**src/rtl/d5m_axis_video_bridge_pkg.sv**
```systemverilog
// d5m_axis_video_bridge_pkg
// Shared defaults and types for the D5M camera to AXI4-Stream video bridge.
// Contents:
//   DEFAULT_*       default parameter values used by the bridge top
//   bridge_state_t  frame/line tracking state of the bridge
//   axis_beat_t     one stream beat at the default geometry
//                   {tuser, tlast, tdata}; the top packs its FIFO words
//                   in the same bit order for any geometry
package d5m_axis_video_bridge_pkg;

  localparam int DEFAULT_DATA_WIDTH = 8;
  localparam int DEFAULT_NUM_CH     = 3;
  localparam int DEFAULT_FIFO_DEPTH = 16;
  localparam int DEFAULT_CNT_WIDTH  = 12;

  typedef enum logic [1:0] {
    IDLE      = 2'd0,
    WAIT_LINE = 2'd1,
    IN_LINE   = 2'd2,
    DROP      = 2'd3
  } bridge_state_t;

  typedef struct packed {
    logic                                           tuser;
    logic                                           tlast;
    logic [DEFAULT_DATA_WIDTH*DEFAULT_NUM_CH-1:0]   tdata;
  } axis_beat_t;

endpackage

```
**src/rtl/axis_sync_fifo.sv**
```systemverilog
// axis_sync_fifo
// Single-clock first-word fall-through FIFO. The head entry lives in a
// registered output stage, the remaining entries in an array read through
// a register, so rd_data is always a flop output.
// Ports:
//   clk, rst_n  clock, asynchronous active-low reset
//   wr_en       push request; taken when not full, or at full with a pop
//   wr_data     word to push
//   rd_en       consumer ready; a pop happens when rd_en and not empty
//   rd_data     head word, valid while empty is low
//   level       total occupancy including the output stage
//   full        level == DEPTH
//   empty       no word presented
module axis_sync_fifo #(
  parameter int  WIDTH = 26,
  parameter int  DEPTH = 16,
  localparam int LVL_W = $clog2(DEPTH) + 1
) (
  input  logic             clk,
  input  logic             rst_n,
  input  logic             wr_en,
  input  logic [WIDTH-1:0] wr_data,
  input  logic             rd_en,
  output logic [WIDTH-1:0] rd_data,
  output logic [LVL_W-1:0] level,
  output logic             full,
  output logic             empty
);

  localparam int PTR_W = $clog2(DEPTH);

  logic [WIDTH-1:0] mem [DEPTH];
  logic [PTR_W-1:0] wr_ptr_reg;
  logic [PTR_W-1:0] rd_ptr_reg;
  logic [LVL_W-1:0] mem_count_reg;
  logic             out_valid_reg;
  logic [WIDTH-1:0] out_data_reg;

  logic pop;
  logic push;
  logic load;
  logic mem_has;
  logic mem_rd;
  logic mem_wr;
  logic bypass;

  assign pop     = out_valid_reg & rd_en;
  assign level   = mem_count_reg + LVL_W'(out_valid_reg);
  assign full    = (level == LVL_W'(DEPTH));
  assign push    = wr_en & (~full | pop);
  // The output stage reloads whenever it is empty or being consumed.
  assign load    = ~out_valid_reg | pop;
  assign mem_has = (mem_count_reg != '0);
  assign mem_rd  = load & mem_has;
  // With nothing stored behind the head, a push goes straight to the output.
  assign bypass  = push & load & ~mem_has;
  assign mem_wr  = push & ~bypass;

  assign rd_data = out_data_reg;
  assign empty   = ~out_valid_reg;

  always_ff @(posedge clk) begin
    if (mem_wr) begin
      mem[wr_ptr_reg] <= wr_data;
    end
  end

  always_ff @(posedge clk or negedge rst_n) begin
    if (!rst_n) begin
      wr_ptr_reg    <= '0;
      rd_ptr_reg    <= '0;
      mem_count_reg <= '0;
      out_valid_reg <= 1'b0;
      out_data_reg  <= '0;
    end else begin
      if (mem_wr) begin
        wr_ptr_reg <= wr_ptr_reg + PTR_W'(1);
      end
      if (mem_rd) begin
        rd_ptr_reg <= rd_ptr_reg + PTR_W'(1);
      end
      mem_count_reg <= mem_count_reg + LVL_W'(mem_wr) - LVL_W'(mem_rd);
      if (load) begin
        out_valid_reg <= mem_has | push;
        if (mem_has) begin
          out_data_reg <= mem[rd_ptr_reg];
        end else if (push) begin
          out_data_reg <= wr_data;
        end
      end
    end
  end

endmodule

```
**src/rtl/d5m_axis_video_bridge.sv**
```systemverilog
// d5m_axis_video_bridge
// Converts the raw D5M pixel stream (frame valid, line valid, packed pixel
// data) into AXI4-Stream video with tuser on start of frame and tlast on end
// of line. A one-entry hold register delays each pixel until it is known
// whether it ends a line; a FWFT FIFO absorbs downstream backpressure. When
// a push cannot be accepted the rest of the frame is dropped.
// Ports:
//   ACLK, ARESETN            clock, asynchronous active-low reset
//   pix_fval, pix_lval       camera frame / line valid
//   pix_data                 NUM_CH x DATA_WIDTH pixel
//   m_axis_*                 AXI4-Stream video master
//   clr_status               pulse clearing overflow and drop_count
//   overflow                 sticky pixel-dropped flag
//   drop_count               frames aborted by overflow, saturating
//   frame_count              complete frames accepted, wrapping
//   line_pixels              pixel count of the last completed line
//   frame_lines              line count of the last completed frame
//   fifo_level               current FIFO occupancy
module d5m_axis_video_bridge
  import d5m_axis_video_bridge_pkg::*;
#(
  parameter int  DATA_WIDTH = DEFAULT_DATA_WIDTH,
  parameter int  NUM_CH     = DEFAULT_NUM_CH,
  parameter int  FIFO_DEPTH = DEFAULT_FIFO_DEPTH,
  parameter int  CNT_WIDTH  = DEFAULT_CNT_WIDTH,
  localparam int TDATA_W    = NUM_CH * DATA_WIDTH,
  localparam int LEVEL_W    = $clog2(FIFO_DEPTH) + 1
) (
  input  logic                 ACLK,
  input  logic                 ARESETN,
  input  logic                 pix_fval,
  input  logic                 pix_lval,
  input  logic [TDATA_W-1:0]   pix_data,
  input  logic                 m_axis_tready,
  output logic                 m_axis_tvalid,
  output logic [TDATA_W-1:0]   m_axis_tdata,
  output logic                 m_axis_tuser,
  output logic                 m_axis_tlast,
  input  logic                 clr_status,
  output logic                 overflow,
  output logic [7:0]           drop_count,
  output logic [15:0]          frame_count,
  output logic [CNT_WIDTH-1:0] line_pixels,
  output logic [CNT_WIDTH-1:0] frame_lines,
  output logic [LEVEL_W-1:0]   fifo_level
);

  localparam logic [CNT_WIDTH-1:0] CNT_ONE = CNT_WIDTH'(1);

  // Input sample stage and edge history.
  logic               fval_reg;
  logic               lval_reg;
  logic [TDATA_W-1:0] data_reg;
  logic               fval_prev_reg;
  logic               line_prev_reg;

  logic line_now;
  logic fval_rise;
  logic fval_fall;
  logic line_rise;
  logic line_fall;

  // Lines only count inside a frame, so a frame ending with lval still high
  // produces a line end in the same cycle.
  assign line_now  = fval_reg & lval_reg;
  assign fval_rise = fval_reg & ~fval_prev_reg;
  assign fval_fall = ~fval_reg & fval_prev_reg;
  assign line_rise = line_now & ~line_prev_reg;
  assign line_fall = ~line_now & line_prev_reg;

  always_ff @(posedge ACLK or negedge ARESETN) begin
    if (!ARESETN) begin
      fval_reg      <= 1'b0;
      lval_reg      <= 1'b0;
      data_reg      <= '0;
      fval_prev_reg <= 1'b0;
      line_prev_reg <= 1'b0;
    end else begin
      fval_reg      <= pix_fval;
      lval_reg      <= pix_lval;
      data_reg      <= pix_data;
      fval_prev_reg <= fval_reg;
      line_prev_reg <= line_now;
    end
  end

  // Hold stage and push decision.
  bridge_state_t      state_reg;
  bridge_state_t      state_next;
  logic               hold_valid_reg;
  logic               hold_user_reg;
  logic [TDATA_W-1:0] hold_data_reg;
  logic               sof_pending_reg;

  logic               in_frame;
  logic               accept;
  logic               push_req;
  logic               push_ok;
  logic               drop_now;
  logic               fifo_wr;
  logic               fifo_full;
  logic               fifo_empty;
  logic               pop;
  logic               frame_done;
  logic [TDATA_W+1:0] fifo_wr_data;
  logic [TDATA_W+1:0] fifo_rd_data;

  // A frame is only tracked from a seen fval rise; DROP waits for the next one.
  assign in_frame = (state_reg == WAIT_LINE) || (state_reg == IN_LINE) || fval_rise;
  assign accept   = line_now & in_frame;
  // The held pixel leaves either because a successor arrived or the line ended;
  // the two never coincide because line_fall implies no pixel this cycle.
  assign push_req = hold_valid_reg & (accept | line_fall);
  assign pop      = ~fifo_empty & m_axis_tready;
  assign push_ok  = ~fifo_full | pop;
  assign drop_now = push_req & ~push_ok;
  assign fifo_wr  = push_req & push_ok;

  assign fifo_wr_data = {hold_user_reg, line_fall, hold_data_reg};

  always_ff @(posedge ACLK or negedge ARESETN) begin
    if (!ARESETN) begin
      hold_valid_reg  <= 1'b0;
      hold_user_reg   <= 1'b0;
      hold_data_reg   <= '0;
      sof_pending_reg <= 1'b0;
    end else begin
      if (drop_now) begin
        hold_valid_reg <= 1'b0;
      end else if (accept) begin
        hold_valid_reg <= 1'b1;
        hold_data_reg  <= data_reg;
        hold_user_reg  <= fval_rise | sof_pending_reg;
      end else if (line_fall) begin
        hold_valid_reg <= 1'b0;
      end

      if (accept) begin
        sof_pending_reg <= 1'b0;
      end else if (fval_rise) begin
        sof_pending_reg <= 1'b1;
      end
    end
  end

  // Frame/line state.
  always_ff @(posedge ACLK or negedge ARESETN) begin
    if (!ARESETN) begin
      state_reg <= IDLE;
    end else begin
      state_reg <= state_next;
    end
  end

  always_comb begin
    state_next = state_reg;
    frame_done = 1'b0;
    if (drop_now) begin
      state_next = DROP;
    end else begin
      case (state_reg)
        IDLE, DROP: begin
          if (fval_rise) begin
            state_next = line_rise ? IN_LINE : WAIT_LINE;
          end
        end
        WAIT_LINE: begin
          if (fval_fall) begin
            state_next = IDLE;
            frame_done = 1'b1;
          end else if (line_rise) begin
            state_next = IN_LINE;
          end
        end
        IN_LINE: begin
          if (fval_fall) begin
            state_next = IDLE;
            frame_done = 1'b1;
          end else if (line_fall) begin
            state_next = WAIT_LINE;
          end
        end
        default: state_next = IDLE;
      endcase
    end
  end

  // Statistics.
  logic [CNT_WIDTH-1:0] pix_cnt_reg;
  logic [CNT_WIDTH-1:0] line_cnt_reg;
  logic [CNT_WIDTH-1:0] line_pixels_reg;
  logic [CNT_WIDTH-1:0] frame_lines_reg;
  logic [15:0]          frame_count_reg;
  logic                 overflow_reg;
  logic [7:0]           drop_count_reg;

  always_ff @(posedge ACLK or negedge ARESETN) begin
    if (!ARESETN) begin
      pix_cnt_reg     <= '0;
      line_cnt_reg    <= '0;
      line_pixels_reg <= '0;
      frame_lines_reg <= '0;
      frame_count_reg <= '0;
      overflow_reg    <= 1'b0;
      drop_count_reg  <= '0;
    end else begin
      // The rising cycle already carries the first pixel.
      if (line_rise) begin
        pix_cnt_reg <= CNT_ONE;
      end else if (line_now && (pix_cnt_reg != '1)) begin
        pix_cnt_reg <= pix_cnt_reg + CNT_ONE;
      end

      if (fval_rise) begin
        line_cnt_reg <= line_rise ? CNT_ONE : '0;
      end else if (line_rise && (line_cnt_reg != '1)) begin
        line_cnt_reg <= line_cnt_reg + CNT_ONE;
      end

      if (line_fall) begin
        line_pixels_reg <= pix_cnt_reg;
      end
      if (fval_fall) begin
        frame_lines_reg <= line_cnt_reg;
      end
      if (frame_done) begin
        frame_count_reg <= frame_count_reg + 16'd1;
      end

      // A new drop outranks a clear arriving in the same cycle.
      if (drop_now) begin
        overflow_reg <= 1'b1;
        if (clr_status) begin
          drop_count_reg <= 8'd1;
        end else if (drop_count_reg != 8'hFF) begin
          drop_count_reg <= drop_count_reg + 8'd1;
        end
      end else if (clr_status) begin
        overflow_reg   <= 1'b0;
        drop_count_reg <= '0;
      end
    end
  end

  axis_sync_fifo #(
    .WIDTH (TDATA_W + 2),
    .DEPTH (FIFO_DEPTH)
  ) u_fifo (
    .clk     (ACLK),
    .rst_n   (ARESETN),
    .wr_en   (fifo_wr),
    .wr_data (fifo_wr_data),
    .rd_en   (m_axis_tready),
    .rd_data (fifo_rd_data),
    .level   (fifo_level),
    .full    (fifo_full),
    .empty   (fifo_empty)
  );

  assign m_axis_tvalid = ~fifo_empty;
  assign m_axis_tuser  = fifo_rd_data[TDATA_W+1];
  assign m_axis_tlast  = fifo_rd_data[TDATA_W];
  assign m_axis_tdata  = fifo_rd_data[TDATA_W-1:0];

  assign overflow    = overflow_reg;
  assign drop_count  = drop_count_reg;
  assign frame_count = frame_count_reg;
  assign line_pixels = line_pixels_reg;
  assign frame_lines = frame_lines_reg;

endmodule

```
**config.mk**
```make
export PLATFORM = asap7
export DESIGN_NAME = d5m_axis_video_bridge
export DESIGN_NICKNAME = d
export VERILOG_FILES = /design/src/rtl/d5m_axis_video_bridge_pkg.sv /design/src/rtl/axis_sync_fifo.sv /design/src/rtl/d5m_axis_video_bridge.sv
export SDC_FILE = /design/constraint.sdc
export NUM_CORES = 1
export LEC_CHECK = 0
export BUFFER_PORTS_ARGS = -buffer_cell BUFx2_ASAP7_75t_R
export CAP_MARGIN = 15
export CORE_AREA = 1 1 27.3 32.8
export CORNER = TC
export DETAILED_ROUTE_END_ITERATION = 8
export DIE_AREA = 0 0 28.3 33.8
export GPL_TIMING_DRIVEN = 0
export PLACE_DENSITY = 0.68
export SLEW_MARGIN = 15
export SYNTH_ARGS = -nofsm -noshare
export SYNTH_HDL_FRONTEND = slang
export SYNTH_SLANG_ARGS = --single-unit
```
**constraint.sdc**
```tcl
# times in ps, capacitances in fF
create_clock -name ACLK -period 515 [get_ports ACLK]
set_input_delay 154.5 -clock ACLK [delete_from_list [all_inputs] [get_ports ACLK]]
set_output_delay 154.5 -clock ACLK [all_outputs]
set_load 0.5 [all_outputs]
```
; After elaboration in Yosys (flattened, before gate mapping)
; Memory sizes are Yosys's and may differ from the RTL's.
; Cells that the tools add are included.
[op_classes]
n_reduce_logical = 19
n_mux = 31
n_bitwise = 30
n_eq_ne = 10
n_addsub = 9
[op_table]
columns = cell, count
row1 = $mux 26, 2
row2 = $mux 12, 4
row3 = $mux 8, 4
row4 = $add 12x1->12 const B, 2
row5 = $ne 12x12->1 const B, 2
row6 = $add 16x1->16 const B, 1
row7 = $and 1x1->1, 15
row8 = $mux 2, 7
row9 = $mux 1, 13
row10 = $reduce_bool 2->1, 6
row11 = $add 5x1->5, 2
row12 = $not 1->1, 10
row13 = $add 4x1->4 const B, 2
row14 = $add 8x1->8 const B, 1
row15 = $ne 4x4->1 const B, 2
row16 = $ne 8x8->1 const B, 1
row17 = $pmux 2 s3, 1
row18 = $reduce_and 2->1, 3
row19 = $eq 5x5->1 const B, 1
row20 = $or 1x1->1, 5
row21 = $reduce_bool 5->1, 1
row22 = $sub 5x1->5, 1
row23 = $eq 2x2->1 const B, 2
row24 = $reduce_or 2->1, 2
row25 = 7 further kinds, 9
[word_totals]
output_inout_bits = 81
ff_bits = 170
mem_bits_rw = 416
word_cells = 122
mem_count = 1
in_bits = 30
[memory_table]
columns = memory, words, word_bits, read_ports, rd_ports_with_merged_regs, wr, line
row1 = u_fifo.mem, 16, 26, 1, 0, 1, axis_sync_fifo.sv:32  ; logic [WIDTH-1:0] mem [DEPTH];

; Depth between registers and ports, before layout
; Gate-level depths: netlist (run 1).
[depth]
depth_word = 14
ltp_mapped = 10
mapped_depth_nobuf = 8

; Hierarchy
; Synthesis (run 1) repeated with hierarchy kept, for this count alone.
[hier_totals]
hier_cells = 2913
hier_area_um2 = 392.712
[modules_own_cells]
columns = module, area_each_um2, seq_area_each_um2, n_inst, cells_per_inst
row1 = axis_sync_fifo, 307.346, 136.469, 1, 2375
row2 = d5m_axis_video_bridge, 85.366, 49.280, 1, 538

; Least setup slack after synthesis (run 1)
; Ideal clock, no wire load.
[synth_timing]
path_kind = input port to flip-flop
from = in m_axis_tready
to = reg u_fifo.out_data_reg[10] (netlist: u_fifo.rd_data[10])
path_buffers = 2
path_stages = 7
slack_ps = 109.7
required_time_ps = 495.8
arrival_time_ps = 386.1
setup_ps = 19.2
cell_sequence = OR2x2 OR4x1 BUFx3 AO31x2 NAND2x2 BUFx2 OA31x2
[synth_between]
elab_chain_len = 6
word_cells_on_any_way = 7
cone_classes = bitwise: 5 / reduce/logical: 2
[synth_lines]
columns = element, line
row1 = "start, declared", d5m_axis_video_bridge.sv:34  ; input logic m_axis_tready,
row2 = $and 1x1->1 *, "axis_sync_fifo.sv:47, d5m_axis_video_bridge.sv:114"
row3 = $or 1x1->1, "axis_sync_fifo.sv:50, d5m_axis_video_bridge.sv:115"
row4 = $and 1x1->1, d5m_axis_video_bridge.sv:117  ; assign fifo_wr = push_req & push_ok;
row5 = $and 1x1->1, axis_sync_fifo.sv:50  ; assign push = wr_en & (~full | pop);
row6 = $reduce_bool 2->1 (no line), -
row7 = $reduce_and 2->1 (no line) *, -
row8 = "end signal, assigned", axis_sync_fifo.sv:86  ; out_data_reg <= mem[rd_ptr_reg];
row9 = "end signal, assigned", axis_sync_fifo.sv:88  ; out_data_reg <= wr_data;
row10 = "end, declared", axis_sync_fifo.sv:37  ; logic [WIDTH-1:0] out_data_reg;
; Mark *: on every way between the ends. The rest lies on a longest branch, timed or not.
; A chain may end at the register's enable or synchronous reset.

; Worst setup path after layout (run 1)
[layout_timing]
from = reg u_fifo.mem_count_reg[1]
to = out fifo_level[4]
[layout_between]
elab_chain_len = 1
[layout_lines]
columns = element, line
row1 = "start, declared", axis_sync_fifo.sv:35  ; logic [LVL_W-1:0] mem_count_reg;
row2 = "start signal, assigned", axis_sync_fifo.sv:82  ; mem_count_reg <= mem_count_reg + LVL_W'(mem_wr) - LVL_W'(mem_rd);
row3 = $add 5x1->5, axis_sync_fifo.sv:48  ; assign level = mem_count_reg + LVL_W'(out_valid_reg);
row4 = "end, declared", d5m_axis_video_bridge.sv:45  ; output logic [LEVEL_W-1:0] fifo_level
; No other way between the ends.

==> results.toml, run 1 <==
[run_status]
result_of_the_run = "finished, final reports clean"

[global_route]
grt.overflow.total = 0
grt_max_degree = 66
globalRouteTotalUtil = 0.132
grt_pass1_vias = 26100
grt_pass1_wl_um = 15700

[clock_network]
cts-root-to-sink-buffers = 3
clk_pin_slew_worst_paths_ps = 18
tritoncts = "done"
ctsHtreeMaxLevel = 1
num_cts_buffers = 31
cts.sinks = 586
clk_latency_ps = 106
ctsHoldBuffers = 0
root_buffer = "BUFx8"

[synthesis]
synth_ff_type = "DFFHQNx1"
ys.warnings.count = 1
async_flop_share = 0.290
synth_largest_area_cell = "DFFHQNx1"
synth.cell_area_um2 = 411
post_synth_num_cell_types = 40
postSynthRegisterBits = 586
netlist_instances = 2882
syn-mean-instance-area_um2 = 0.143
largest_cells_by_area_after_synthesis = "DFFHQNx1, DFFASRHQNx1, AOI21x1"
post-synth-top-area-fraction = 0.295
synth_sequential_area_ratio = 0.452

[routing]
drt-vias-per-instance = 8.33
detailroute.via_count = 29300
drc_errors = 0
drtPass1Iterations = 4
drt_first_iter_violations = 657
drtAntennaViolNets = 0
route.detailed.wl_per_inst_um = 3.07
wire_length_reported_by_the_detailed_router_um = 10800

[placed_design]
numPortBuffers = 109
gpl_wtd_cong = 0.619
dp.final_hpwl_um = 8130

[sta]
post-route-min-period_ps = 496
final-hold-violation-count = 0
slew_headroom = 0.490
clock.fmax_mhz = 2020
setup_tns_ps = 0
worst_hold_slack_ps = 48.8
setup_viol = 0
worst_slew_pin_slew_ps = 163
rsz0062_at_grt = "false"
final_max_slew_viol_count = 0
layout_worst_path_cycle_share = 0.964
finalClockSkew_ps = 12.6

[worst_setup_path]
cp_max_fo = 6
cp-start-kind = "flop"
critPathArrivalTime_ps = 342
critPathCaptureType = "output port"
crit_path_top_delay_cell = "DFFASRHQNx1"
critical_path.max_stage_delay_ps = 73
regToRegStartpoint = "lval_reg"
critPathRequiredTime_ps = 361
crit_type = "flop to output port"
setup.worst_path.start = "u_fifo.mem_count_reg[1]"
crit_chain = "BUFx6f, OR3x1, OR2x2, NOR2x1, XNOR2x2, BUFx2"

[die]
core_um2 = 829
starting_utilization_of_the_core_area = 0.496
boundaryPins = 111
floorplan.die.width_um = 28.3
fp.dieArea_um2 = 957
rows = 117
chipHeight_um = 33.8

[power_and_ir_drop]
worst_ir_drop_vdd_mv = 5.16
power-per-cell-area_nw_per_um2 = 13100
p_leak_uw = 0.396
total_power_uw = 5890

[final_layout]
layout-drive-gt1-share = 0.263
largest_register = "u_fifo.mem"
flip_flop_count_of_the_largest_register_all_copies_and_words_added = 416
finalCoreUtilization = 0.542
synthToLayoutAreaGrowth_pct = 9.37
finalNetCount = 3229
insertedDiodeCount = 0

[min_path]
hp-start = "pix_data[16]"
holdCritPathClass = "input port to flop"

[run]
cap_violations = 0
cells by family (layout without fill, tap and decap cells):
group | Yosys count | in the layout | share of synthesized area
and+or+nand+nor | 893 | 893 | 0.198
other | 1 | 170 | 0.000106
DFF | 586 | 586 | 0.452
adders and majority gates | 1 | 1 | 0.000496
xor gates and xnor gates | 29 | 29 | 0.0113
AOI/OAI and AO/OA | 915 | 915 | 0.259
buffers and inverters | 457 | 628 | 0.0795
synth_stat cells, types with 2 or more instances:
master and n:
AOI21x1 466, AO31x2 2, BUFx2 226, OA21x2 47
AO21x1 184, BUFx4f 10, OA211x2 73, AOI221x1 3
AND3x1 476, AO32x1 4, OA31x2 26, AND5x1 4
DFFASRHQNx1 170, NAND2x1 70, AND4x1 5, OAI21x1 17
XNOR2x2 24, OR5x1 13, NAND2x2 17, OR2x2 27
NOR2x1 20, OR3x1 67, XOR2x2 4, INVx1 166
NOR3x1 6, OAI22x1 26, BUFx12f 4, AND5x2 4
DFFHQNx1 416, AO221x1 55, BUFx6f 39, OR4x1 23
AOI22x1 10, BUFx3 12, AND2x2 161
worst max-delay path: cells and delay by family, from the launching register on:
| kind | cells | cell delay (ps) |
|---|---|---|
| flops | 1 | 73 |
| xor+xnor | 1 | 37 |
| buf+inv | 2 | 48 |
| simple gates | 3 | 77 |
per-layer routing:
layer	GRT usage	up-vias	wire, µm
M7	0	-	0
M6	0.00305	2	26
M5	0.0213	8	248
M4	0.0219	145	1120
M3	0.288	1985	5630
M2	0.305	16600	3770
M1	-	10500	-
placed cells by master (no fill, tap or decap), types with 27 or more instances in the layout:
cell	n
AND3x1	476
AOI21x1	466
DFFHQNx1	416
BUFx2	336
AO21x1	184
DFFASRHQNx1	170
TIEHIx1	170
INVx1	166
AND2x2	161
OA211x2	73
NAND2x1	70
OR3x1	67
AO221x1	55
OA21x2	47
BUFx6f	41
BUFx16f	28
OR2x2	27
through the flow:
stage               cell area [µm²]  setup slack [ps]  instances
detailed placement              436              49.3       3455
global route                    450              2.37       3515
floorplan                       419               110       3051
global placement                435              25.6       3453
CTS                             449              5.96       3512
finish                          450              18.7       3515
final timing paths:
| kind | depth (start not counted) | slack [ps] | endpoint |
|---|---|---|---|
| worst max-delay path | 6 | 19 | fifo_level[4] |
| worst min-delay path | 1 | 49 | data_reg[16] |
| worst max register to register | 8 | 92 | u_fifo.mem[13][18] |
| worst min register to register | 1 | 51 | u_fifo.mem[14][6] |
| max in group asynchronous | 2 | 329 | u_fifo.rd_data[13] |
| min in group asynchronous | 1 | 50 | line_cnt_reg[10] |
final cells by class:
| cell class | count | area (µm²) |
|---|---|---|
| multi-input combinational | 1838 | 193 |
| clock inverter | 10 | 1.33 |
| buffer | 291 | 25.5 |
| tap | 293 | 8.54 |
| clock buffer | 47 | 12.0 |
| timing repair buffer | 114 | 9.16 |
| tie | 170 | 7.44 |
| sequential | 586 | 186 |
| fill | 4183 | 379 |
| inverter | 166 | 7.26 |
power breakdown:
| part | total (µW) | internal [µW] | leakage [µW] | switching, µW |
|---|---|---|---|---|
| clock network | 980 | 496 | 0.0196 | 484 |
| registers | 2420 | 2100 | 0.120 | 316 |
| logic | 2490 | 1020 | 0.256 | 1460 |
what timing repair did:
action,4_1_cts,5_1_grt
endpoints found under the hold margin,0,0
endpoints found under the setup margin,1,1
setup buffers,0,3
resized for setup,1,1
Power figures use the tool's default switching activity.
==> run 2, diff against run 1 <==
Settings changed: PLACE_DENSITY 0.68 to 0.79.
==> run 2 against run 1 <==
Effect of this change: combinational power decreased by 2%; clock-buffer cell count decreased by 1; critical endpoint unchanged; via count decreased by 0.96%; worst setup slack got worse by 2.6 ps; clock power about the same; clock skew increased by 2.1 ps; total power decreased by 0.24%; largest power group unchanged; first-iteration DRC count increased by 12%; sequential power about the same.
==> results.toml, run 2 (synthesis gave the netlist of run 1 again) <==
[run_status]
result_of_the_run = "finished, final reports clean"

[placed_design]
numPortBuffers = 109
placed_cells = 3455
gpl_wtd_cong = 0.629
dp.final_hpwl_um = 7690
placement.setup.worst_slack_ps = 40.4

[routing]
drc_errors = 0
detailroute.via_count = 29000
wl_m3_um = 5400
m4RoutedLength_um = 1250
drtAntennaViolNets = 0
wire_length_reported_by_the_detailed_router_um = 10200
drt-vias-per-instance = 8.26
detail_route.wirelength.m2_um = 3260
drt_first_iter_violations = 734
drtPass1Iterations = 4
route.detailed.wl_per_inst_um = 2.90

[final_layout]
layout_commonest_cell = "AND3x1"
flip_flop_count_of_the_largest_register_all_copies_and_words_added = 416
highest_count_cells_in_the_layout_ignoring_fill_and_taps = "AND3x1, AOI21x1, DFFHQNx1, BUFx2, AO21x1"
final.fill_count = 4130
finalNetCount = 3225
synthToLayoutAreaGrowth_pct = 9.30
layout-drive-gt1-share = 0.262
finish.cell_count_without_fillers = 3511
largest_register = "u_fifo.mem"
insertedDiodeCount = 0

[clock_network]
cts_setup_buffers = 0
cts.sinks = 586
root_buffer = "BUFx8"
num_cts_buffers = 30
tritoncts = "done"
ctsHtreeMaxLevel = 1
cts_resized = 0
clk_pin_slew_worst_paths_ps = 23
clk_latency_ps = 107
cts-root-to-sink-buffers = 3
ctsHoldBuffers = 0

[die]
boundaryPins = 111
starting_utilization_of_the_core_area = 0.496
fp.dieArea_um2 = 957
floorplan.die.width_um = 28.3
core_um2 = 829
chipHeight_um = 33.8
rows = 117

[worst_setup_path]
regToRegStartpoint = "lval_reg"
critPathRequiredTime_ps = 361
cp_max_fo = 10
crit_type = "flop to output port"
setup.worst_path.start = "u_fifo.mem_count_reg[1]"
critPathArrivalTime_ps = 344
critPathCaptureType = "output port"
cp-start-kind = "flop"

[global_route]
globalRouteTotalUtil = 0.125
grt_pass1_wl_um = 15000
grt_pass1_vias = 25700
grt_max_degree = 65
grt.overflow.total = 0

[power_and_ir_drop]
p_leak_uw = 0.396
worst_ir_drop_vdd_mv = 4.56
power-per-cell-area_nw_per_um2 = 13100

[sta]
slew_headroom = 0.550
final_max_slew_viol_count = 0
rsz0062_at_grt = "false"
final-hold-violation-count = 0
post-route-min-period_ps = 499
worst_hold_slack_ps = 43.7
setup_tns_ps = 0
layout_worst_path_cycle_share = 0.969
worst_slew_pin_slew_ps = 144
setup_slack_ps = 16.1
clock.fmax_mhz = 2000
setup_viol = 0
finalClockSkew_ps = 14.7

[min_path]
holdCritPathClass = "input port to async pin"

[run]
cap_violations = 0
run 2: cell types whose count changed in the layout (fill, tap and decap cells not counted), sizes merged:
cell,change
INV,+2
CKINVDC,-2
BUF,-4
run 2: path summary, 6_finish.rpt:
| check | slack (ps) | depth (start not counted) | end |
|---|---|---|---|
| min in group ACLK | 45 | 1 | data_reg[7] |
| worst min register to register | 51 | 1 | u_fifo.mem[4][10] |
| worst max-delay path | 16 | 6 | fifo_level[4] |
| max in group asynchronous | 263 | 3 | line_pixels[6] |
| worst max register to register | 93 | 7 | u_fifo.rd_data[11] |
| worst min-delay path | 44 | 1 | data_reg[3] |
run 2: final cells by class:
cell class	count	area, µm²	share of cell area
inverters	166	7.26	0.0162
flip-flops and latches	586	186	0.413
clock inverters	10	0.889	0.00198
repair buffers	111	8.89	0.0198
clock buffers	46	12.5	0.0279
plain buffers	291	25.4	0.0566
tie cells	170	7.44	0.0165
well taps	293	8.54	0.0190
multi-input cells	1838	193	0.429
run 2: where the power goes:
part / total [µW] / internal (µW) / switching, µW
Clock: 1000 / 522 / 481
Combinational: 2450 / 1020 / 1440
Sequential: 2410 / 2100 / 312
run 2: per-layer routing:
metal	up-vias	share of wire	global-route usage
M7	-	0	0
M6	0	0	0
M5	0	0.028	0.0231
M4	212	0.12	0.0194
M3	2067	0.53	0.279
M2	16200	0.32	0.281
M1	10500	-	-
run 2: worst max-delay path: stages, from the launching register on:
cell	delay, ps
DFFASRHQNx1	71
BUFx3	36
OR3x1	38
OR2x2	29
NOR2x1	12
XNOR2x2	37
BUFx2	18
run 2: per-stage QoR:
step	area [µm²]	total power, µW	utilization
final	449	5870	0.542
after global routing	449	6000	0.542
after CTS	449	5840	0.542
after detailed placement	436	4880	0.526
after global placement	435	4850	0.525
after floorplan	419	4340	-
==> run 3, diff against run 2 <==
Clock period 515 ps to 575 ps, I/O delays scaled along.
==> run 3 against run 2 <==
Effect of this change: clock power down 10%; sequential share of layout area about the same; flip-flop and latch count unchanged; utilization about the same; largest cell class unchanged; design area about the same; via count unchanged; critical path depth unchanged; largest power group unchanged.
==> results.toml, run 3 (synthesis gave the netlist of run 1 again) <==
[final_layout]
layout-drive-gt1-share = 0.262
synthToLayoutAreaGrowth_pct = 9.30
largest_register = "u_fifo.mem"
seqCellArea_um2 = 186
total_area_of_multi_input_combinational_cells_um2 = 193
final.fill_count = 4131
layout_commonest_cell = "AND3x1"
flip_flop_count_of_the_largest_register_all_copies_and_words_added = 416
finalNetCount = 3225
finalCoreUtilization = 0.542
insertedDiodeCount = 0
highest_count_cells_in_the_layout_ignoring_fill_and_taps = "AND3x1, AOI21x1, DFFHQNx1, BUFx2, AO21x1"

[run_status]
result_of_the_run = "finished, final reports clean"

[global_route]
globalRouteTotalUtil = 0.125
grt.overflow.total = 0
grt_pass1_wl_um = 15000
grt_pass1_vias = 25700
grt_max_degree = 65

[die]
rows = 117
floorplan.die.width_um = 28.3
starting_utilization_of_the_core_area = 0.496
fp.dieArea_um2 = 957
chipHeight_um = 33.8
boundaryPins = 111
core_um2 = 829

[routing]
detail_route.wirelength.m2_um = 3260
wl_m3_um = 5400
drtAntennaViolNets = 0
detailroute.via_count = 29000
drc_errors = 0
drtPass1Iterations = 4
m4RoutedLength_um = 1250
drt_first_iter_violations = 734
drt-vias-per-instance = 8.26
wire_length_reported_by_the_detailed_router_um = 10200
route.detailed.wl_per_inst_um = 2.90

[sta]
setup_viol = 0
setup_slack_ps = 51.2
final_max_slew_viol_count = 0
clock.fmax_mhz = 1910
worst_hold_slack_ps = 51.1
layout_worst_path_cycle_share = 0.911
worst_slew_pin_slew_ps = 144
finalClockSkew_ps = 14.7
slew_headroom = 0.550
setup_tns_ps = 0
rsz0062_at_grt = "false"
final-hold-violation-count = 0
post-route-min-period_ps = 524

[worst_setup_path]
critPathRequiredTime_ps = 403
cp-start-kind = "flop"
cp_max_fo = 10
critPathCaptureType = "output port"
critPathArrivalTime_ps = 351
crit_type = "flop to output port"

[power_and_ir_drop]
total_power_uw = 5260
worst_ir_drop_vdd_mv = 4.08
power-per-cell-area_nw_per_um2 = 11700
p_leak_uw = 0.396

[clock_network]
ctsHtreeMaxLevel = 1
cts_setup_buffers = 0
num_cts_buffers = 30
cts.sinks = 586
root_buffer = "BUFx8"
tritoncts = "done"
cts_resized = 0
clk_pin_slew_worst_paths_ps = 19
ctsHoldBuffers = 0
cts-root-to-sink-buffers = 3
clk_latency_ps = 107

[placed_design]
numPortBuffers = 109
dp.final_hpwl_um = 7690
placement.setup.worst_slack_ps = 82.4
gpl_wtd_cong = 0.629

[min_path]
holdCritPathClass = "flop to flop"

[run]
cap_violations = 0
[run 3: area by class of cell]
class | count | area share
buffer | 291 | 0.0566
multi-input combinational | 1838 | 0.429
inverter | 166 | 0.0162
tap | 293 | 0.0190
timing repair buffer | 111 | 0.0198
sequential | 586 | 0.413
tie | 170 | 0.0165
clock buffer | 46 | 0.0279
clock inverter | 10 | 0.00198
[run 3: worst paths after layout]
path	to	slack, ps	cells after the start	from
setup reg to reg	u_fifo.rd_data[11]	153	7	lval_reg
hold / removal	u_fifo.mem[4][10]	51	1	u_fifo.mem[4][10]
hold reg to reg	u_fifo.mem[4][10]	51	1	u_fifo.mem[4][10]
min in group asynchronous	data_reg[3]	62	1	ARESETN
setup / recovery	fifo_level[4]	51	6	u_fifo.mem_count_reg[1]
max in group asynchronous	line_pixels[6]	305	3	ARESETN
[run 3: per-layer routing]
| layer | GRT usage | up-vias | part of all wire |
|---|---|---|---|
| M2 | 0.281 | 16200 | 0.32 |
| M6 | 0 | 0 | 0 |
| M7 | 0 | - | 0 |
| M5 | 0.0231 | 0 | 0.028 |
| M1 | - | 10500 | - |
| M4 | 0.0194 | 212 | 0.12 |
| M3 | 0.279 | 2067 | 0.53 |
[run 3: power by group]
part	total, µW	internal, µW	leakage (µW)	switching (µW)
clock	898	467	0.0205	431
combinational	2200	910	0.255	1290
sequential	2160	1880	0.120	279
total	5260	3260	0.396	2000
[run 3: critical path, stage by stage (launching register included)]
cell and delay (ps):
DFFASRHQNx1 70, BUFx2 42, OR3x1 40, OR2x2 29
NOR2x1 12, XNOR2x2 37, BUFx2 18
[run 3: per-stage QoR]
stage,instance area [µm²],instances
CTS,449,3511
global route,449,3511
floorplan,419,3051
global placement,435,3453
detailed placement,436,3455
finish,449,3511
